`config.mk`:
```
export PLATFORM = ihp-sg13g2
export DESIGN_NAME = alu_issue_ctrl
export DESIGN_NICKNAME = d
export VERILOG_FILES = /design/src/rtl/alu_ctrl_pkg.sv /design/src/rtl/alu_op_decode.sv /design/src/rtl/alu_issue_ctrl.sv
export SDC_FILE = /design/constraint.sdc
export NUM_CORES = 1
export LEC_CHECK = 0
export BUFFER_PORTS_ARGS = -buffer_cell sg13g2_buf_2
export CORE_MARGIN = 18
export CORE_UTILIZATION = 25
export CTS_BUF_LIST = sg13g2_buf_8 sg13g2_buf_16
export CTS_CLUSTER_DIAMETER = 60
export DETAILED_ROUTE_END_ITERATION = 10
export SYNTH_ARGS = -nofsm -noshare
export SYNTH_HDL_FRONTEND = slang
export SYNTH_SLANG_ARGS = --single-unit
```
`constraint.sdc`:
```
create_clock -name clk -period 1.15 [get_ports clk]
set_input_delay 0 -clock clk [delete_from_list [all_inputs] [get_ports clk]]
set_output_delay 0 -clock clk [all_outputs]
set_load 0.005 [all_outputs]
```
`src/rtl/alu_ctrl_pkg.sv`:
```
// rtl/alu_ctrl_pkg.sv - shared encodings for the ALU issue controller
//
// Purpose: ALU op codes, ALUOp request codes, R-type funct constants and
// the issue FSM state type, shared by the decoder and the controller.
// Ports: none (package).
package alu_ctrl_pkg;

  // ALU operation codes; bit 2 is b-invert / carry-in.
  localparam logic [2:0] OP_AND = 3'b000;
  localparam logic [2:0] OP_OR  = 3'b001;
  localparam logic [2:0] OP_ADD = 3'b010;
  localparam logic [2:0] OP_SUB = 3'b110;
  localparam logic [2:0] OP_SLT = 3'b111;

  // Request ALUOp codes.
  localparam logic [1:0] ALUOP_ADD   = 2'b00;
  localparam logic [1:0] ALUOP_SUB   = 2'b01;
  localparam logic [1:0] ALUOP_RTYPE = 2'b10;
  localparam logic [1:0] ALUOP_ILL   = 2'b11;

  // R-type funct fields.
  localparam logic [5:0] FUNCT_ADD  = 6'b100000;
  localparam logic [5:0] FUNCT_ADDU = 6'b100001;
  localparam logic [5:0] FUNCT_SUB  = 6'b100010;
  localparam logic [5:0] FUNCT_SUBU = 6'b100011;
  localparam logic [5:0] FUNCT_AND  = 6'b100100;
  localparam logic [5:0] FUNCT_OR   = 6'b100101;
  localparam logic [5:0] FUNCT_SLT  = 6'b101010;

  typedef enum logic [1:0] {
    ST_IDLE = 2'd0,
    ST_EXEC = 2'd1,
    ST_RESP = 2'd2
  } state_t;

endpackage

```
`src/rtl/alu_op_decode.sv`:
```
// rtl/alu_op_decode.sv - combinational ALUOp/funct to ALU op decoder
//
// Purpose: map a MIPS-style (aluop, funct) pair onto the ALU op, the
// overflow-trap enable and an illegal flag.
// Ports:
//   aluop   in  2  request ALUOp code
//   funct   in  6  R-type funct, only looked at when aluop is R-type
//   op      out 3  ALU operation
//   trap_en out 1  signed overflow should trap
//   illegal out 1  unsupported aluop/funct
module alu_op_decode
  import alu_ctrl_pkg::*;
(
  input  logic [1:0] aluop,
  input  logic [5:0] funct,
  output logic [2:0] op,
  output logic       trap_en,
  output logic       illegal
);

  always_comb begin
    op      = OP_AND;
    trap_en = 1'b0;
    illegal = 1'b0;
    case (aluop)
      ALUOP_ADD: op = OP_ADD;
      ALUOP_SUB: op = OP_SUB;
      ALUOP_RTYPE: begin
        case (funct)
          FUNCT_ADD:  begin op = OP_ADD; trap_en = 1'b1; end
          FUNCT_ADDU: op = OP_ADD;
          FUNCT_SUB:  begin op = OP_SUB; trap_en = 1'b1; end
          FUNCT_SUBU: op = OP_SUB;
          FUNCT_AND:  op = OP_AND;
          FUNCT_OR:   op = OP_OR;
          FUNCT_SLT:  op = OP_SLT;
          default:    illegal = 1'b1;
        endcase
      end
      default: illegal = 1'b1;
    endcase
  end

endmodule

```
`src/rtl/alu_issue_ctrl.sv`:
```
// rtl/alu_issue_ctrl.sv - multi-cycle issue controller in front of the ALU
//
// Purpose: accept one op per request handshake, decode it, hold registered
// operands on the ALU for ALU_CYCLES cycles, capture the ALU outputs and
// return them as a response with trap and illegal flags.
// Ports:
//   clk, rst                       clock, synchronous active-high reset
//   req_valid/req_ready            request handshake
//   req_aluop, req_funct           operation selection
//   req_a, req_b                   operands
//   alu_a, alu_b, alu_op           registered drive to the ALU
//   alu_result, alu_set,
//   alu_zero, alu_overflow         ALU outputs (alu_set not used)
//   rsp_valid/rsp_ready            response handshake
//   rsp_result, rsp_zero,
//   rsp_trap, rsp_illegal          response payload
module alu_issue_ctrl
  import alu_ctrl_pkg::*;
#(
  parameter int ALU_CYCLES = 1
) (
  input  logic        clk,
  input  logic        rst,
  input  logic        req_valid,
  output logic        req_ready,
  input  logic [1:0]  req_aluop,
  input  logic [5:0]  req_funct,
  input  logic [31:0] req_a,
  input  logic [31:0] req_b,
  output logic [31:0] alu_a,
  output logic [31:0] alu_b,
  output logic [2:0]  alu_op,
  input  logic [31:0] alu_result,
  input  logic        alu_set,
  input  logic        alu_zero,
  input  logic        alu_overflow,
  output logic        rsp_valid,
  input  logic        rsp_ready,
  output logic [31:0] rsp_result,
  output logic        rsp_zero,
  output logic        rsp_trap,
  output logic        rsp_illegal
);

  localparam logic [3:0] CNT_LOAD = 4'(ALU_CYCLES - 1);

  state_t     state;
  logic [3:0] cnt;
  logic       trap_en;

  logic [2:0] dec_op;
  logic       dec_trap_en;
  logic       dec_illegal;

  // SLT arrives as alu_result[0], so the separate set flag is not needed.
  logic       alu_set_unused;
  assign alu_set_unused = alu_set;

  alu_op_decode u_decode (
    .aluop   (req_aluop),
    .funct   (req_funct),
    .op      (dec_op),
    .trap_en (dec_trap_en),
    .illegal (dec_illegal)
  );

  always_ff @(posedge clk) begin
    if (rst) begin
      state       <= ST_IDLE;
      req_ready   <= 1'b1;
      cnt         <= 4'd0;
      trap_en     <= 1'b0;
      alu_a       <= 32'd0;
      alu_b       <= 32'd0;
      alu_op      <= OP_AND;
      rsp_valid   <= 1'b0;
      rsp_result  <= 32'd0;
      rsp_zero    <= 1'b0;
      rsp_trap    <= 1'b0;
      rsp_illegal <= 1'b0;
    end else begin
      case (state)
        ST_IDLE: begin
          if (req_valid) begin
            req_ready <= 1'b0;
            alu_a     <= req_a;
            alu_b     <= req_b;
            trap_en   <= dec_trap_en;
            if (dec_illegal) begin
              // Skip the ALU entirely; the response is fixed.
              state       <= ST_RESP;
              alu_op      <= OP_AND;
              rsp_result  <= 32'd0;
              rsp_zero    <= 1'b0;
              rsp_trap    <= 1'b0;
              rsp_illegal <= 1'b1;
            end else begin
              state  <= ST_EXEC;
              alu_op <= dec_op;
              cnt    <= CNT_LOAD;
            end
          end
        end
        ST_EXEC: begin
          if (cnt == 4'd0) begin
            state       <= ST_RESP;
            alu_op      <= OP_AND;
            rsp_valid   <= 1'b1;
            rsp_result  <= alu_result;
            rsp_zero    <= alu_zero;
            rsp_trap    <= alu_overflow & trap_en;
            rsp_illegal <= 1'b0;
          end else begin
            cnt <= cnt - 4'd1;
          end
        end
        ST_RESP: begin
          // An illegal request enters here with rsp_valid low and raises it
          // one cycle later, giving it the same turnaround as a one-cycle op.
          if (!rsp_valid) begin
            rsp_valid <= 1'b1;
          end else if (rsp_ready) begin
            rsp_valid <= 1'b0;
            req_ready <= 1'b1;
            state     <= ST_IDLE;
          end
        end
        default: begin
          state     <= ST_IDLE;
          req_ready <= 1'b1;
          alu_op    <= OP_AND;
          rsp_valid <= 1'b0;
        end
      endcase
    end
  end

endmodule

```
`ihp-sg13g2_excerpts/config.mk`:
```
# Excerpt of ihp-sg13g2/config.mk
# A value set with ?= is a default, which the design's own settings replace.
export DONT_USE_CELLS += \
sg13g2_lgcp_1 \
sg13g2_sighold \
sg13g2_slgcp_1 \
sg13g2_dfrbp_2
export IO_PLACER_V ?= Metal2
export IO_PLACER_H ?= Metal3
export CORE_MARGIN ?= 17.5
export PLACE_DENSITY ?= 0.65
export MIN_ROUTING_LAYER    ?= Metal2
export MAX_ROUTING_LAYER    ?= Metal5
```
`ihp-sg13g2_excerpts/tech.lef`:
```
# Excerpt of ihp-sg13g2/lef/sg13g2_tech.lef
LAYER Metal1
  TYPE ROUTING ;
  DIRECTION HORIZONTAL ;
  PITCH 0.42 ;
  WIDTH 0.16 ;
END Metal1
LAYER Metal2
  TYPE ROUTING ;
  DIRECTION VERTICAL ;
  PITCH 0.48 ;
  WIDTH 0.20 ;
END Metal2
LAYER Metal3
  TYPE ROUTING ;
  DIRECTION HORIZONTAL ;
  PITCH 0.42 ;
  WIDTH 0.20 ;
END Metal3
LAYER Metal4
  TYPE ROUTING ;
  DIRECTION VERTICAL ;
  PITCH 0.48 ;
  WIDTH 0.20 ;
END Metal4
LAYER Metal5
  TYPE ROUTING ;
  DIRECTION HORIZONTAL ;
  PITCH 0.42 ;
  WIDTH 0.20 ;
END Metal5
# Excerpt of ihp-sg13g2/lef/sg13g2_stdcell.lef
SITE CoreSite
  CLASS CORE ;
  SIZE 0.48 BY 3.78 ;
END CoreSite
```
`ihp-sg13g2_excerpts/setRC.tcl`:
```
# Excerpt of ihp-sg13g2/setRC.tcl
# Resistance in kohm and capacitance in pF, per um of wire. Final timing uses extracted values instead.
set_layer_rc -layer Metal2 -resistance 2.53519E-03 -capacitance 1.69121E-04
set_layer_rc -layer Metal3 -resistance 1.54329E-03 -capacitance 1.82832E-04
set_layer_rc -layer Metal4 -resistance 6.31424E-04 -capacitance 1.66454E-04
set_layer_rc -layer Metal5 -resistance 6.84051E-04 -capacitance 8.57431E-05
set_wire_rc -signal -resistance 2.07259E-03 -capacitance 1.73072E-04
set_wire_rc -clock -resistance 2.48603E-03 -capacitance 1.44812E-04
```
`ihp-sg13g2_excerpts/cells.lib`:
```
/* An excerpt, not the whole library; the values are those that the flow read. Cells: for some kinds
   of gate, the type with the most total area after synthesis (run 1). Some cells of the worst setup
   path after synthesis (run 1) are included. Delay tables are given for some arcs of that path, cut
   to the rows and columns near its slews and loads. Further tables are examples, with their first
   few index points only. Everything else is left out. */
/* ihp-sg13g2/lib/sg13g2_stdcell_typ_1p20V_25C.lib */
library (sg13g2_stdcell_typ_1p20V_25C) {
  delay_model : table_lookup;
  capacitive_load_unit (1,pf);
  leakage_power_unit : "1pW";
  time_unit : "1ns";
  voltage_unit : "1V";
  nom_temperature : 25;
  nom_voltage : 1.2;
  operating_conditions (sg13g2_stdcell_typ_1p20V_25C) {
    process : 1;
    temperature : 25;
    voltage : 1.2;
  }
  lu_table_template (TIMING_DELAY_7x7ds1) {
    variable_1 : input_net_transition;
    variable_2 : total_output_net_capacitance;
  }
  power_lut_template (passive_POWER_7x1ds1) {
    variable_1 : input_transition_time;
  }
  cell (sg13g2_a21oi_1) {
    area : 9.072;
    cell_leakage_power : 114.477;
    pin (Y) {
      direction : "output";
      function : "!((A1*A2)+B1)";
    }
    pin (A1) {
      direction : "input";
      capacitance : 0.00301392;
    }
    pin (A2) {
      direction : "input";
      capacitance : 0.00304949;
    }
    pin (B1) {
      direction : "input";
      capacitance : 0.00287829;
    }
  }
  cell (sg13g2_buf_2) {
    area : 9.072;
    pin (X) {
      direction : "output";
      function : "A";
      timing () {
        related_pin : "A";
        timing_sense : positive_unate;
        timing_type : combinational;
        cell_rise (TIMING_DELAY_7x7ds1) {
          index_1 ("0.0186, 0.0966");
          index_2 ("0.001, 0.0468, 0.078");
          values ( \
            "0.0560683, 0.126202, 0.169967", \
            "0.0935084, 0.164723, 0.20844" \
          );
        }
      }
    }
    pin (A) {
      direction : "input";
      capacitance : 0.00261926;
    }
  }
  cell (sg13g2_buf_8) {
    area : 23.5872;
    pin (X) {
      direction : "output";
      function : "A";
      timing () {
        related_pin : "A";
        timing_sense : positive_unate;
        timing_type : combinational;
        cell_rise (TIMING_DELAY_7x7ds1) {
          index_1 ("0.0186, 0.0966, 0.174");
          index_2 ("0.001, 0.1872");
          values ( \
            "0.0558704, 0.128711", \
            "0.0936785, 0.167695", \
            "0.118276, 0.194256" \
          );
        }
      }
    }
    pin (A) {
      direction : "input";
      capacitance : 0.00856578;
    }
  }
  cell (sg13g2_dfrbpq_1) {
    area : 48.9888;
    cell_leakage_power : 510.516;
    pin (Q) {
      direction : "output";
      function : "IQ";
      timing () {
        related_pin : "CLK";
        timing_sense : non_unate;
        timing_type : rising_edge;
        cell_fall (TIMING_DELAY_7x7ds1) {
          index_1 ("0.0186, 0.0966, 0.174");
          index_2 ("0.001, 0.0234");
          values ( \
            "0.154285, 0.209118", \
            "0.191894, 0.246853", \
            "0.217177, 0.272107" \
          );
        }
      }
    }
    pin (CLK) {
      direction : "input";
      capacitance : 0.00276968;
      internal_power () {
        rise_power (passive_POWER_7x1ds1) {
          index_1 ("0.0186, 0.0966, 0.174");
          values ( \
            "0.0110468, 0.0106605, 0.0106869" \
          );
        }
      }
    }
    pin (D) {
      direction : "input";
      capacitance : 0.00141962;
    }
    pin (RESET_B) {
      direction : "input";
      capacitance : 0.00508666;
    }
    ff (IQ,IQN) {
      clear : "RESET_B'";
      clocked_on : "CLK";
      next_state : "D";
    }
  }
  cell (sg13g2_nand2_1) {
    area : 7.2576;
    cell_leakage_power : 81.2456;
    pin (Y) {
      direction : "output";
      function : "!(A*B)";
      timing () {
        related_pin : "B";
        timing_sense : negative_unate;
        timing_type : combinational;
        cell_fall (TIMING_DELAY_7x7ds1) {
          index_1 ("0.0186, 0.0966");
          index_2 ("0.001, 0.0234, 0.039");
          values ( \
            "0.0350609, 0.128175, 0.191859", \
            "0.0596944, 0.16506, 0.229528" \
          );
        }
      }
    }
    pin (A) {
      direction : "input";
      capacitance : 0.00288593;
    }
    pin (B) {
      direction : "input";
      capacitance : 0.00297812;
    }
  }
  cell (sg13g2_nand3_1) {
    area : 9.072;
    pin (Y) {
      direction : "output";
      function : "!(A*B*C)";
      timing () {
        related_pin : "C";
        timing_sense : negative_unate;
        timing_type : combinational;
        cell_rise (TIMING_DELAY_7x7ds1) {
          index_1 ("0.0186, 0.0966");
          index_2 ("0.001, 0.0234");
          values ( \
            "0.0313866, 0.0958941", \
            "0.0617536, 0.139592" \
          );
        }
      }
    }
    pin (A) {
      direction : "input";
      capacitance : 0.00287977;
    }
    pin (B) {
      direction : "input";
      capacitance : 0.00300949;
    }
    pin (C) {
      direction : "input";
      capacitance : 0.00297917;
    }
  }
  cell (sg13g2_nor4_2) {
    area : 21.7728;
    pin (Y) {
      direction : "output";
      function : "!(A+B+C+D)";
      timing () {
        related_pin : "D";
        timing_sense : negative_unate;
        timing_type : combinational;
        cell_rise (TIMING_DELAY_7x7ds1) {
          index_1 ("0.0186, 0.0966");
          index_2 ("0.001, 0.0468");
          values ( \
            "0.0622659, 0.339914", \
            "0.0865372, 0.365531" \
          );
        }
      }
    }
    pin (A) {
      direction : "input";
      capacitance : 0.00575888;
    }
    pin (B) {
      direction : "input";
      capacitance : 0.00571716;
    }
    pin (C) {
      direction : "input";
      capacitance : 0.00567206;
    }
    pin (D) {
      direction : "input";
      capacitance : 0.00553397;
    }
  }
  cell (sg13g2_or4_1) {
    area : 14.5152;
    pin (X) {
      direction : "output";
      function : "(A+B+C+D)";
      timing () {
        related_pin : "B";
        timing_sense : positive_unate;
        timing_type : combinational;
        cell_fall (TIMING_DELAY_7x7ds1) {
          index_1 ("0.0186, 0.0966");
          index_2 ("0.001, 0.0234");
          values ( \
            "0.181325, 0.268258", \
            "0.207851, 0.294941" \
          );
        }
      }
    }
    pin (A) {
      direction : "input";
      capacitance : 0.00258785;
    }
    pin (B) {
      direction : "input";
      capacitance : 0.00249715;
    }
    pin (C) {
      direction : "input";
      capacitance : 0.00246439;
    }
    pin (D) {
      direction : "input";
      capacitance : 0.00238229;
    }
  }
}
```
After elaboration in Yosys (flattened, before gate mapping)
Index checks and enable logic that the tools add are counted.
W data, S select, Z words.
{"block": "word_totals", "output_inout_bits": 104, "elab_cells": 93, "regBits": 111, "in_bits": 111}
{"block": "classes", "eq_ne": 18, "n_reduce_logical": 16, "n_bitwise": 4, "n_mux": 42, "add_sub_neg": 1}
{"op": "$mux W32", "count": 3}
{"op": "$pmux W32 S2", "count": 1}
{"op": "$eq A6 B6 Y1 const B", "count": 7}
{"op": "$pmux W3 S3", "count": 2}
{"op": "$mux W1", "count": 16}
{"op": "$reduce_and A4 Y1", "count": 4}
{"op": "$ne A2 B2 Y1 const B", "count": 7}
{"op": "$mux W4", "count": 3}
{"op": "$pmux W3 S4", "count": 1}
{"op": "$mux W2", "count": 5}
{"op": "$mux W3", "count": 3}
{"op": "$pmux W1 S2", "count": 4}
{"op": "$pmux W4 S2", "count": 1}
{"op": "$reduce_or A2 Y1", "count": 4}
{"op": "$reduce_or A7 Y1", "count": 1}
{"op": "$pmux W1 S3", "count": 2}
{"op": "$pmux W2 S3", "count": 1}
{"op": "$eq A2 B1 Y1 const B", "count": 2}
{"op": "$eq A2 B2 Y1 const B", "count": 2}
{"op": "$logic_not A2 Y1", "count": 2}
{"op": "$logic_not A4 Y1", "count": 1}
{"op": "$reduce_and A2 Y1", "count": 2}
{"op": "$sub A4 B1 Y4 const B", "count": 1}
{"op": "$not A1 Y1", "count": 3}
{"op": "3 further kinds", "count": 3}

Logic depth before layout (Yosys ltp)
Gate-level depths: netlist (run 1).
{"block": "depth", "word_depth": 7, "depth_mapped": 8, "depth_no_buf": 4}

Hierarchy
Synthesis (run 1) repeated with hierarchy kept, for this count alone.
{"block": "unflattened", "hier_cells": 518, "hier_area_um2": 9001.2}
{"mod": "alu_issue_ctrl", "instances": 1, "seq_area_each_um2": 5437.8, "area_each_um2": 8805.3, "cells_per_inst": 498}
{"mod": "alu_op_decode", "instances": 1, "seq_area_each_um2": 0.0, "area_each_um2": 196.0, "cells_per_inst": 20}

Worst setup path after synthesis (run 1)
Ideal clock, no wire load.
{"block": "synth_path", "path_type": "register -> register", "startpoint": "register cnt[0]", "endpoint": "register rsp_result[0]", "setup_ns": 0.121, "stages_incl_launch_ff": 8, "n_path_buf": 3, "t_arrival_ns": 0.888, "setup_slack_ns": 0.141, "required_ns": 1.029, "period_less_slack_ns": 1.009, "cell_sequence": "dfrbpq_1 buf_8 or4_1 nor4_2 buf_2 buf_8 nand2_1 nand3_1"}
{"block": "synth_between", "elab_chain_len": 3}
{"element": "start, declared", "line": "alu_issue_ctrl.sv:48", "text": "logic [3:0] cnt;"}
{"element": "start signal, assigned", "line": "alu_issue_ctrl.sv:114", "text": "cnt <= cnt - 4'd1;"}
{"element": "$logic_not A4 Y1", "line": "alu_issue_ctrl.sv:105", "text": "if (cnt == 4'd0) begin"}
{"element": "$ne A2 B2 Y1 (no line)"}
{"element": "$reduce_and A4 Y1 (no line)"}
{"element": "end signal, assigned", "line": "alu_issue_ctrl.sv:109", "text": "rsp_result <= alu_result;"}
{"element": "end, declared", "line": "alu_issue_ctrl.sv:39", "text": "output logic [31:0] rsp_result,"}
No other way between the ends.
A chain may end at the register's enable or synchronous reset.

Worst setup path in the final report (run 1)
{"block": "layout_path", "startpoint": "input req_aluop[0]", "endpoint": "register alu_op[2]"}
{"block": "layout_between", "elab_chain_len": 6, "word_cells_on_any_way": 9, "classes_between": "eq/ne (2); mux (5); reduce/logical (2)"}
{"element": "start, declared", "line": "alu_issue_ctrl.sv:26", "text": "input logic [1:0] req_aluop,"}
{"element": "$eq A2 B1 Y1 / $logic_not A2 Y1 (equally long branches)", "line": "alu_op_decode.sv:25", "text": "case (aluop)"}
{"element": "$reduce_or A2 Y1 (no line)"}
{"element": "$pmux W1 S2", "line": "alu_op_decode.sv:25"}
{"element": "$mux W3 *", "line": "alu_issue_ctrl.sv:89", "text": "if (dec_illegal) begin"}
{"element": "$mux W3 *", "line": "alu_issue_ctrl.sv:84", "text": "if (req_valid) begin"}
{"element": "$pmux W3 S3 *", "line": "alu_issue_ctrl.sv:82", "text": "case (state)"}
{"element": "end signal, assigned", "line": "alu_issue_ctrl.sv:99", "text": "alu_op <= dec_op;"}
{"element": "end, declared", "line": "alu_issue_ctrl.sv:32", "text": "output logic [2:0] alu_op,"}
Every way passes the cells marked *; elsewhere a longest branch is shown, timed or not. The select of a mux whose other input is x is not followed.

The excerpt's cells in the synthesized netlist (run 1)
{"cell_type": "dfrbpq_1", "count": 111, "total_area_um2": 5437.8}
{"cell_type": "nand2_1", "count": 171, "total_area_um2": 1241.0}
{"cell_type": "a21oi_1", "count": 77, "total_area_um2": 698.5}
{"cell_type": "nand3_1", "count": 73, "total_area_um2": 662.3}
{"cell_type": "buf_2", "count": 24, "total_area_um2": 217.7}
{"cell_type": "buf_8", "count": 7, "total_area_um2": 165.1}
{"cell_type": "nor4_2", "count": 2, "total_area_um2": 43.5}
{"cell_type": "or4_1", "count": 1, "total_area_um2": 14.5}
{"cell_type": "types not in the excerpt (18)", "count": 158, "total_area_um2": 1484.0}
{"cell_type": "all cells", "count": 624, "total_area_um2": 9964.5}

Worst setup path after synthesis (run 1), arc by arc
Ideal clock, no wire load.
{"block": "synth_launch", "path_type": "register -> register", "launch_clock_arrival_ns": 0.0000}
{"cell_type": "dfrbpq_1", "pins": "CLK to Q", "edge_in_out": "rise to fall", "input_transition_ns": 0.0000, "load_pF": 0.0084, "cell_delay_ns": 0.1635}
{"cell_type": "buf_8", "pins": "A to X", "edge_in_out": "fall to fall", "input_transition_ns": 0.0358, "load_pF": 0.0230, "cell_delay_ns": 0.0790}
{"cell_type": "or4_1", "pins": "B to X", "edge_in_out": "fall to fall", "input_transition_ns": 0.0248, "load_pF": 0.0112, "cell_delay_ns": 0.2232}
{"cell_type": "nor4_2", "pins": "D to Y", "edge_in_out": "fall to rise", "input_transition_ns": 0.0684, "load_pF": 0.0027, "cell_delay_ns": 0.0879}
{"cell_type": "buf_2", "pins": "A to X", "edge_in_out": "rise to rise", "input_transition_ns": 0.0898, "load_pF": 0.0385, "cell_delay_ns": 0.1485}
{"cell_type": "buf_8", "pins": "A to X", "edge_in_out": "rise to rise", "input_transition_ns": 0.0889, "load_pF": 0.0310, "cell_delay_ns": 0.1018}
{"cell_type": "nand2_1", "pins": "B to Y", "edge_in_out": "rise to fall", "input_transition_ns": 0.0319, "load_pF": 0.0029, "cell_delay_ns": 0.0472}
{"cell_type": "nand3_1", "pins": "C to Y", "edge_in_out": "fall to rise", "input_transition_ns": 0.0300, "load_pF": 0.0014, "cell_delay_ns": 0.0370}
{"block": "synth_path_end", "t_arrival_ns": 0.8881, "required_ns": 1.0288, "setup_slack_ns": 0.1407}

==> results.md, run 1 <==
* Outcome: finished, violations left
* Failing checks: max-fanout violations
* FF-to-FF Start: cnt[0]
* Final wirelength at 28.15 mm
* Layout area overhead at 58.48%
* Via count of the first global-routing pass at 6053
* Buffer depth of the longest clock path at 2
* Number of endpoints with negative hold slack in the final report at 0
* TritonCTS clock tree: done
* Tightest Pin Transition at 0.1995 ns
* Element type at the critical path end: flop
* CTS Buf Count at 17
* Floorplan Core Area at 39150 um^2
* Netlist Area Pre-Place at 9965 um^2
* Filler instances at 2425
* First-pass detailed-route iteration total at 4
* F_max at 879.1 MHz
* Global-route wire length before repair at 42.13 mm
* Die X-Extent at 235.6 um
* Antenna diodes at 0
* DRT antenna net count at 0
* Global route overflow at 0
* Flip-flop and latch area at 5441 um^2
* Number of tap cells added at floorplan at 0
* Setup repair after global routing missed its margin: yes
* First DRT Iteration DRCs at 374
* Area of the multi-input gates at 3928 um^2
* Via density per instance at 5.219
* Starting density of the core at 0.2545
* Clock latency on the worst-skew pair at 0.30 ns
* Pin count of the biggest net entering global routing at 17
* Worst flop-to-flop path endpoint: rsp_result[23]
* Post-synthesis area per instance at 15.97 um^2
* Number of standard cells in the final layout excluding fillers at 1117
* Rel. slew slack at 0.9204
* Maximum net fanout on the critical path at 6
* Period utilization at 0.9891
* Total of max-cap violations at 0
* Final slew viol count at 0
* Worst hold stages at 4
* DRC at 0
* Setup Total Neg Slack at 0 ns
* CTS sink count at 111
* GRT Overall Usage at 0.06643
* Number of library cell types mapped by synthesis at 26
* Start point of the worst hold path: req_funct[3]
* CP Class: input port to flop
* Post-synthesis cell count at 624
* Pwr/cell area at 645.0 nW/um^2
* Overall die height at 235.6 um
* R2R depth at 6
* First element of the critical path: req_aluop[0]
* Top-Level Pins at 215
* Min-Delay Path Class: input port to flop
* Core Util, Final at 0.4033
* Setup violators final at 0
* Maximum VDD drop at 31.51 mV
* Worst setup path endpoint: alu_op[2]
* Worst Clk Skew at 0.005725 ns
* Data required, critical path at 1.31 ns
* HPWL after detailed placement at 20.80 mm
* CP Data Arrival Time at 1.30 ns
* Number of cells in the design after placement at 984
* Post-synthesis sequential element count at 111
* Fraction of final layout cells sized beyond drive strength 1 at 0.2650
* Minimum clock period after layout at 1.137 ns
* Yosys warning count at 1
* Number of max-fanout violations in the final report at 1
* Via total after detailed routing at 5830
* Initial antenna violation count at 0
* Deepest level of the CTS H-tree at 4
* Wire length per cell at 25.21 um
* Full die area at 55530 um^2
* Std-Cell Rows at 52
* IO buf count at 213
* Worst-path clk slew at 0.03 ns
* Post-synthesis sequential area ratio at 0.5457
* Post-layout nets at 1229
* Global placer's final weighted congestion at 0.5314
* Static leakage at 1.578 uW
* Worst R2R Setup Slack at 0.02 ns
* Root cell of the clock tree: sg13g2_buf_8
* Sort of element at the start of the critical path: input port
-- cells in the final DEF (no fill, tap or decap) --
cell type             synthesis  final
sg13g2_a21o_1                 2      2
sg13g2_a21oi_1               77     76
sg13g2_a21oi_2                0      1
sg13g2_a221oi_1               4      4
sg13g2_a22oi_1                6      6
sg13g2_and2_1                 3      3
sg13g2_and3_1                 2      2
sg13g2_buf_1                 25     56
sg13g2_buf_16                 0     16
sg13g2_buf_2                 24    236
sg13g2_buf_4                  3      7
sg13g2_buf_8                  7     18
sg13g2_dfrbpq_1             111    109
sg13g2_dfrbpq_2               0      2
sg13g2_dlygate4sd3_1          0    108
sg13g2_inv_1                  9     10
sg13g2_nand2_1              171    161
sg13g2_nand2_2                0     10
sg13g2_nand2b_1               7      6
sg13g2_nand2b_2               0      1
sg13g2_nand3_1               73     73
sg13g2_nand3b_1               1      1
sg13g2_nand4_1               37     37
sg13g2_nor2_1                 7      7
sg13g2_nor2b_1               37     37
sg13g2_nor2b_2                1      1
sg13g2_nor3_1                 4      3
sg13g2_nor3_2                 0      1
sg13g2_nor4_1                 3      2
sg13g2_nor4_2                 2      3
sg13g2_o21ai_1                6      6
sg13g2_or4_1                  1      1
sg13g2_tiehi                  1    111
-- synth_stat cells --
cell type | count | area (um^2)
sg13g2_nor3_1 | 4 | 36.29
sg13g2_nor4_2 | 2 | 43.55
sg13g2_nand4_1 | 37 | 402.8
sg13g2_and3_1 | 2 | 25.40
sg13g2_buf_2 | 24 | 217.7
sg13g2_o21ai_1 | 6 | 54.43
sg13g2_nand3_1 | 73 | 662.3
sg13g2_a21oi_1 | 77 | 698.5
sg13g2_a21o_1 | 2 | 25.40
sg13g2_nand2_1 | 171 | 1241
sg13g2_nand2b_1 | 7 | 63.50
sg13g2_buf_1 | 25 | 181.4
sg13g2_inv_1 | 9 | 48.99
sg13g2_buf_4 | 3 | 43.55
sg13g2_buf_8 | 7 | 165.1
sg13g2_a22oi_1 | 6 | 65.09
sg13g2_nor2b_2 | 1 | 12.70
sg13g2_nor2b_1 | 37 | 335.7
sg13g2_nor4_1 | 3 | 32.66
sg13g2_and2_1 | 3 | 27.22
sg13g2_nand3b_1 | 1 | 12.70
sg13g2_a221oi_1 | 4 | 58.06
sg13g2_or4_1 | 1 | 14.52
sg13g2_dfrbpq_1 | 111 | 5438
sg13g2_tiehi | 1 | 7.258
sg13g2_nor2_1 | 7 | 50.80
-- stage by stage --
step	hold slack, ns	instance area (um^2)	setup slack [ns]	total power [uW]
6_report	0.02882	15790	0.01250	10190
5_1_grt	0.02100	15790	-0.04176	10570
4_1_cts	0.006564	15590	0.01342	10270
3_5_place_dp	0.1731	13050	-0.02145	6742
3_3_place_gp	0.1689	13050	0.01379	6725
2_1_floorplan	0.1058	10760	0.1407	6162
-- logic make-up (layout without fill, tap and decap cells) --
kind of cell | Yosys count | after routing | synth area share
and+or+nand+nor | 349 | 349 | 0.2972
buffers and inverters | 68 | 451 | 0.06592
other | 1 | 111 | 0.0007283
AOI/OAI and AO/OA | 95 | 95 | 0.09047
DFF | 111 | 111 | 0.5457
-- timing repair --
action | 4_1_cts | 5_1_grt
pin swaps | 0 | 10
hold endpoints to repair | 103 | 0
gates cloned | 0 | 0
setup buffers | 1 | 6
resized for setup | 1 | 32
setup endpoints to repair | 3 | 65
hold buffers | 108 | 0
-- how the worst min path moves through the flow --
stage / endpoint / slack [ns]
5_1_grt: alu_op[1] / 0.02
2_1_floorplan: alu_a[0] / 0.11
3_5_place_dp: alu_a[19] / 0.17
6_report: alu_op[1] / 0.03
3_3_place_gp: alu_a[13] / 0.17
4_1_cts: alu_op[1] / 0.007
-- critical path: stages --
cell,delay (ns)
sg13g2_dlygate4sd3_1,0.38
sg13g2_buf_2,0.12
sg13g2_nor3_2,0.14
sg13g2_nand4_1,0.13
sg13g2_dlygate4sd3_1,0.40
sg13g2_a221oi_1,0.13
-- power by group --
group / switching, uW / total, uW / internal (uW)
registers: 88.4 / 5620 / 5530
logic: 630 / 1360 / 726
clock network: 1130 / 3210 / 2090
total: 1850 / 10200 / 8340
-- layer usage --
layer	track usage	up-vias	routed length [um]
Metal1	-	3083	-
Metal2	0.1650	2617	14960
Metal3	0.1066	126	12430
Metal4	0	4	746
Metal5	0	-	17
-- layout make-up --
cell class | instances | share of cell area
clock inverters | 1 | 0.0003447
tie cells | 111 | 0.05101
inverters | 9 | 0.003102
flip-flops and latches | 111 | 0.3446
repair buffers | 424 | 0.3048
multi-input cells | 444 | 0.2487
clock buffers | 17 | 0.04745
-- flip-flops by register name, indices dropped and copies added (netlist names), 2 cells and up --
signal,count
cnt,4
alu_b,32
state,2
alu_op,3
rsp_result,32
alu_a,32
Power figures use the tool's default switching activity.
==> run 2, diff against run 1 <==
==> constraint.sdc (replaced) <==
create_clock -name clk -period 1.3 [get_ports clk]
set_input_delay 0 -clock clk [delete_from_list [all_inputs] [get_ports clk]]
set_output_delay 0 -clock clk [all_outputs]
set_load 0.005 [all_outputs]
==> results.md, run 2 (same netlist as run 1, synthesis figures left out) <==
* Commonest non-fill, non-tap cell in the layout: sg13g2_buf_2
* Floorplan Core Area at 39150 um^2 (unchanged)
* CP Class: flop to flop
* TritonCTS clock tree: done
* DR WL Metal3 at 12.41 mm (-0.19%)
* WL Metal2 at 14.53 mm (-2.8%)
* Setup Total Neg Slack at 0 ns (unchanged)
* Setup violators final at 0 (unchanged)
* Sort of element at the start of the critical path: flop
* First DRT Iteration DRCs at 340 (-9.1%)
* Minimum clock period after layout at 1.199 ns
* Stage delay of the slowest cell on the critical path at 0.21 ns (-0.19 ns)
* Number of endpoints with negative hold slack in the final report at 0 (unchanged)
* Antenna diodes at 0 (unchanged)
* First-pass detailed-route iteration total at 4 (unchanged)
* Most frequent cells in the layout: 223 x sg13g2_buf_2, 171 x sg13g2_nand2_1, 111 x sg13g2_tiehi
* DRT antenna net count at 0 (unchanged)
* HPWL after detailed placement at 20.40 mm (-1.9%)
* Final non-filler cell area at 15390 um^2 (-2.6%)
* Root cell of the clock tree: sg13g2_buf_8
* Number of tap cells added at floorplan at 0 (unchanged)
* CTS Buf Count at 17 (unchanged)
* Element type at the critical path end: flop
* Rel. slew slack at 0.8777 (-0.04277)
* DRC at 0 (unchanged)
* Worst-path cell chain: nand2b_1, nor2_1, buf_2, buf_8, buf_1, nand2_1, a21oi_1
* Failing checks: max-fanout violations
* CTS sink count at 111 (unchanged)
* Routed length on Metal4 at 932 um (+25%)
* Buffer depth of the longest clock path at 2 (unchanged)
* Deepest level of the CTS H-tree at 4 (unchanged)
* Global route overflow at 0 (unchanged)
* GRT Overall Usage at 0.06655 (+0.0001218)
* Via count of the first global-routing pass at 5998 (-0.91%)
* Final wirelength at 27.87 mm (-0.99%)
* Setup repair after global routing missed its margin: no
* Maximum VDD drop at 9.265 mV (-71%)
* Top-Level Pins at 215 (unchanged)
* Outcome: finished, violations left
* Fraction of final layout cells sized beyond drive strength 1 at 0.2303 (-0.03471)
* Slowest library cell on the worst path: sg13g2_dfrbpq_1
* Data required, critical path at 1.46 ns (+0.15 ns)
* Full die area at 55530 um^2 (unchanged)
* IO buf count at 213 (unchanged)
* Total of max-cap violations at 0 (unchanged)
* Core Util, Final at 0.3930 (-0.01029)
* Maximum net fanout on the critical path at 8 (+2)
* Overall die height at 235.6 um (unchanged)
* Final slew viol count at 0 (unchanged)
* Via density per instance at 5.235 (+0.30%)
* Worst path buffer plus inverter count at 3 (unchanged)
* Global placer's final weighted congestion at 0.5443 (+2.4%)
* Layout area overhead at 54.44%
* Min-Delay Path Class: input port to flop
* Via total after detailed routing at 5774 (-0.96%)
* F_max at 834.0 MHz
* Pwr/cell area at 582.0 nW/um^2 (-9.8%)
* Largest registers ranked by flip-flop count: alu_a: 32 flops, alu_b: 32 flops, rsp_result: 32 flops
* Initial antenna violation count at 0 (unchanged)
* Tightest Pin Transition at 0.3067 ns (+0.1072 ns)
* Wire length per cell at 25.27 um (+0.26%)
* Area post-placement at 12900 um^2 (-1.2%)
* Post-layout nets at 1215 (-1.1%)
* Starting density of the core at 0.2545 (unchanged)
* Postcts setup bufs at 0 (-1)
* Clock latency on the worst-skew pair at 0.30 ns (about the same)
* Number of max-fanout violations in the final report at 1 (unchanged)
* Crit path max-delay family: buffers and inverters
* Period utilization at 0.9223
* Static leakage at 1.589 uW (+0.71%)
* Worst-path clk slew at 0.03 ns (about the same)
* Die X-Extent at 235.6 um (unchanged)
* Pin count of the biggest net entering global routing at 17 (unchanged)
* CP Data Arrival Time at 1.36 ns (+0.06 ns)
* Global-route wire length before repair at 42.03 mm (-0.22%)
* Std-Cell Rows at 52 (unchanged)
* Worst Clk Skew at 0.005993 ns (+0.0002684 ns)
[run 2: cell count changes in the layout (fill, tap and decap cells not counted), moves of 2 or more]
cell	previous run	this run
sg13g2_dlygate4sd3_1	108	106
sg13g2_nand2_1	161	171
sg13g2_buf_8	18	8
sg13g2_buf_4	7	3
sg13g2_nand2_2	10	0
sg13g2_buf_1	56	71
sg13g2_buf_2	236	223
[run 2: report_power, final]
group	internal (uW)	switching (uW)
Clock	1850	1030
Combinational	575	540
Sequential	4890	76.6
[run 2: tightest hold or removal path, stage by stage]
cell and delay, ns:
sg13g2_buf_2 0.08, sg13g2_nor3_1 0.07, sg13g2_nand4_1 0.08, sg13g2_a21oi_1 0.07
[run 2: final cells by class]
cell class / instances / area [um^2]
inverters: 9 / 48.99
clock inverters: 1 / 5.443
tie cells: 111 / 805.6
fillers: 2462 / 23770
repair buffers: 410 / 4478
multi-input cells: 444 / 3863
flip-flops and latches: 111 / 5440
clock buffers: 17 / 749.3
[run 2: repair_timing]
item / CTS / global route
hold buffers: 106 / 0
endpoints found under the hold margin: 104 / 0
endpoints found under the setup margin: 0 / 1
resized for setup: 0 / 1
[run 2: per-layer routing]
| layer | vias up | global-route usage | part of all wire |
|---|---|---|---|
| Metal1 | 3057 | - | - |
| Metal2 | 2613 | 0.1643 | 0.52 |
| Metal3 | 104 | 0.1063 | 0.45 |
| Metal4 | 0 | 0.001650 | 0.033 |
| Metal5 | - | 0 | 0 |
[run 2: worst paths after layout]
kind,start,to,slack [ns],depth (start not counted)
worst min-delay path,req_funct[2],trap_en,0.03,4
worst max register to register,state[1],alu_a[28],0.10,7
worst max-delay path,state[1],alu_a[28],0.10,7
worst min register to register,alu_b[4],alu_b[4],0.30,2
[run 2: per-stage QoR]
stage | power, uW | instances | worst slack, ns | hold slack (ns)
4_1_cts | 9050 | 1103 | 0.1098 | 0.01574
3_3_place_gp | 5906 | 979 | 0.1415 | 0.1706
3_5_place_dp | 5917 | 979 | 0.1287 | 0.1749
6_report | 8957 | 1103 | 0.1010 | 0.03224
5_1_grt | 9315 | 1103 | 0.009054 | 0.02364
2_1_floorplan | 5451 | 734 | 0.2907 | 0.1058
==> run 3, diff against run 2 <==
--- a/config.mk
+++ b/config.mk
@@ -6,7 +6,6 @@
 export NUM_CORES = 1
 export LEC_CHECK = 0
 export BUFFER_PORTS_ARGS = -buffer_cell sg13g2_buf_2
-export CORE_MARGIN = 18
 export CORE_UTILIZATION = 25
 export CTS_BUF_LIST = sg13g2_buf_8 sg13g2_buf_16
 export CTS_CLUSTER_DIAMETER = 60
==> results.md, run 3 (same netlist as run 1, synthesis figures left out) <==
* Overall Power at 8945 uW (-0.14%)
* F_max at 832.5 MHz (-0.18%)
* Data required, critical path at 1.46 ns (about the same)
* Largest registers ranked by flip-flop count: alu_a: 32 flops, alu_b: 32 flops, rsp_result: 32 flops
* Maximum net fanout on the critical path at 6 (-2)
* Via count of the first global-routing pass at 5905 (-1.6%)
* Minimum setup slack after placement at 0.07471 ns (-0.05395 ns)
* Std-Cell Rows at 52 (unchanged)
* Min-Delay Path Class: input port to flop
* First element of the critical path: req_aluop[0]
* Commonest non-fill, non-tap cell in the layout: sg13g2_buf_2
* DRC at 0 (unchanged)
* Minimum clock period after layout at 1.201 ns (+0.002211 ns)
* Tightest Pin Transition at 0.1951 ns (-0.1116 ns)
* Post-layout nets at 1211 (-0.33%)
* Worst-case setup margin in the final layout at 0.09876 ns (-0.002211 ns)
* Total of max-cap violations at 0 (unchanged)
* Sort of element at the start of the critical path: input port
* Setup Total Neg Slack at 0 ns (unchanged)
* Rel. slew slack at 0.9222 (+0.04452)
* Most frequent cells in the layout: 228 x sg13g2_buf_2, 170 x sg13g2_nand2_1, 111 x sg13g2_dfrbpq_1, 111 x sg13g2_tiehi, 105 x sg13g2_dlygate4sd3_1
* Maximum VDD drop at 8.966 mV (-3.2%)
* CP Class: input port to flop
* TritonCTS clock tree: done
* Floorplan Core Area at 39150 um^2 (unchanged)
* Wire length per cell at 24.68 um (-2.3%)
* Worst Clk Skew at 0.002952 ns (-0.003041 ns)
* Via density per instance at 5.159 (-1.4%)
* Deepest level of the CTS H-tree at 4 (unchanged)
* Number of tap cells added at floorplan at 0 (unchanged)
* Layout area overhead at 54.37% (about the same)
* Worst-path clk slew at 0.03 ns (about the same)
* Failing checks: max-fanout violations
* Number of max-fanout violations in the final report at 1 (unchanged)
* Overall die height at 234.6 um (-0.42%)
* CTS sink count at 111 (unchanged)
* Clock latency on the worst-skew pair at 0.30 ns (about the same)
* Setup repair after global routing missed its margin: no
* Start point of the worst hold path: req_valid
* Element type at the critical path end: flop
* Final slew viol count at 0 (unchanged)
* Initial antenna violation count at 0 (unchanged)
* Die X-Extent at 234.6 um (-0.42%)
* Global route overflow at 0 (unchanged)
* CTS Buf Count at 17 (unchanged)
* Filler instances at 2448 (-0.57%)
* First DRT Iteration DRCs at 323 (-5.0%)
* IO buf count at 213 (unchanged)
* Period utilization at 0.9240 (+0.001701)
* CP Data Arrival Time at 1.36 ns (about the same)
* Full die area at 55060 um^2 (-0.85%)
* FF-to-FF Start: state[0]
* Pwr/cell area at 581.5 nW/um^2 (about the same)
* Final wirelength at 27.13 mm (-2.7%)
* Setup violators final at 0 (unchanged)
* Buffer depth of the longest clock path at 2 (unchanged)
* Outcome: finished, violations left
* Core Util, Final at 0.3929 (about the same)
* Global placer's final weighted congestion at 0.5364 (-1.5%)
* HPWL after detailed placement at 20.19 mm (-1.0%)
* DRT antenna net count at 0 (unchanged)
* Starting density of the core at 0.2545 (unchanged)
* Antenna diodes at 0 (unchanged)
* Pin count of the biggest net entering global routing at 17 (unchanged)
* First-pass detailed-route iteration total at 4 (unchanged)
* Static leakage at 1.592 uW (+0.17%)
* Global-route wire length before repair at 41.20 mm (-2.0%)
* Via total after detailed routing at 5670 (-1.8%)
* Root cell of the clock tree: sg13g2_buf_8
* GRT Overall Usage at 0.06544 (-0.001117)
* Fraction of final layout cells sized beyond drive strength 1 at 0.2375 (+0.007208)
* Number of endpoints with negative hold slack in the final report at 0 (unchanged)
* Postcts setup bufs at 0 (unchanged)
* Top-Level Pins at 215 (unchanged)
## run 3: routing by layer
metal	global-route usage	vias up	wire (um)
Metal1	-	3044	-
Metal2	0.1583	2543	13940
Metal3	0.1075	83	12480
Metal4	0.0009491	0	706
Metal5	0	-	0
## run 3: area by class of cell
type                            count  area, um^2  area share
Tie cell                          111       805.6     0.05237
Clock inverter                      1       5.443   0.0003539
Sequential cell                   111        5438      0.3535
Clock buffer                       17       749.3     0.04871
Multi-Input combinational cell    444        3870      0.2516
Inverter                            9       48.99    0.003185
Timing Repair Buffer              406        4465      0.2903
## run 3: where the power goes
part	switching, uW	internal (uW)	total (uW)
registers	77.2	4890	4970
logic	539	579	1120
clock network	1010	1840	2860
total	1630	7310	8940
## run 3: per-stage QoR
stage               hold slack (ns)  instances  cell area [um^2]
floorplan                    0.1058        734             10760
global placement             0.1714        976             12890
detailed placement           0.1750        976             12890
CTS                        0.008269       1099             15360
global route                0.03061       1099             15380
finish                      0.01219       1099             15380
## run 3: what timing repair did
action / 4_1_cts / 5_1_grt
gates resized for setup: 0 / 7
hold endpoints to repair: 102 / 0
setup endpoints to repair: 0 / 32
hold buffers: 105 / 0
## run 3: final timing paths
check | end | slack [ns] | cells past startpoint
worst min register to register | alu_b[8] | 0.29 | 2
worst max-delay path | alu_op[2] | 0.1 | 6
worst min-delay path | state[0] | 0.01 | 5
worst max register to register | rsp_result[7] | 0.13 | 6
## run 3: critical path: stages
cell and delay (ns):
sg13g2_dlygate4sd3_1 0.38, sg13g2_buf_2 0.11, sg13g2_nor3_1 0.18, sg13g2_nand4_1 0.15
sg13g2_dlygate4sd3_1 0.41, sg13g2_a221oi_1 0.13
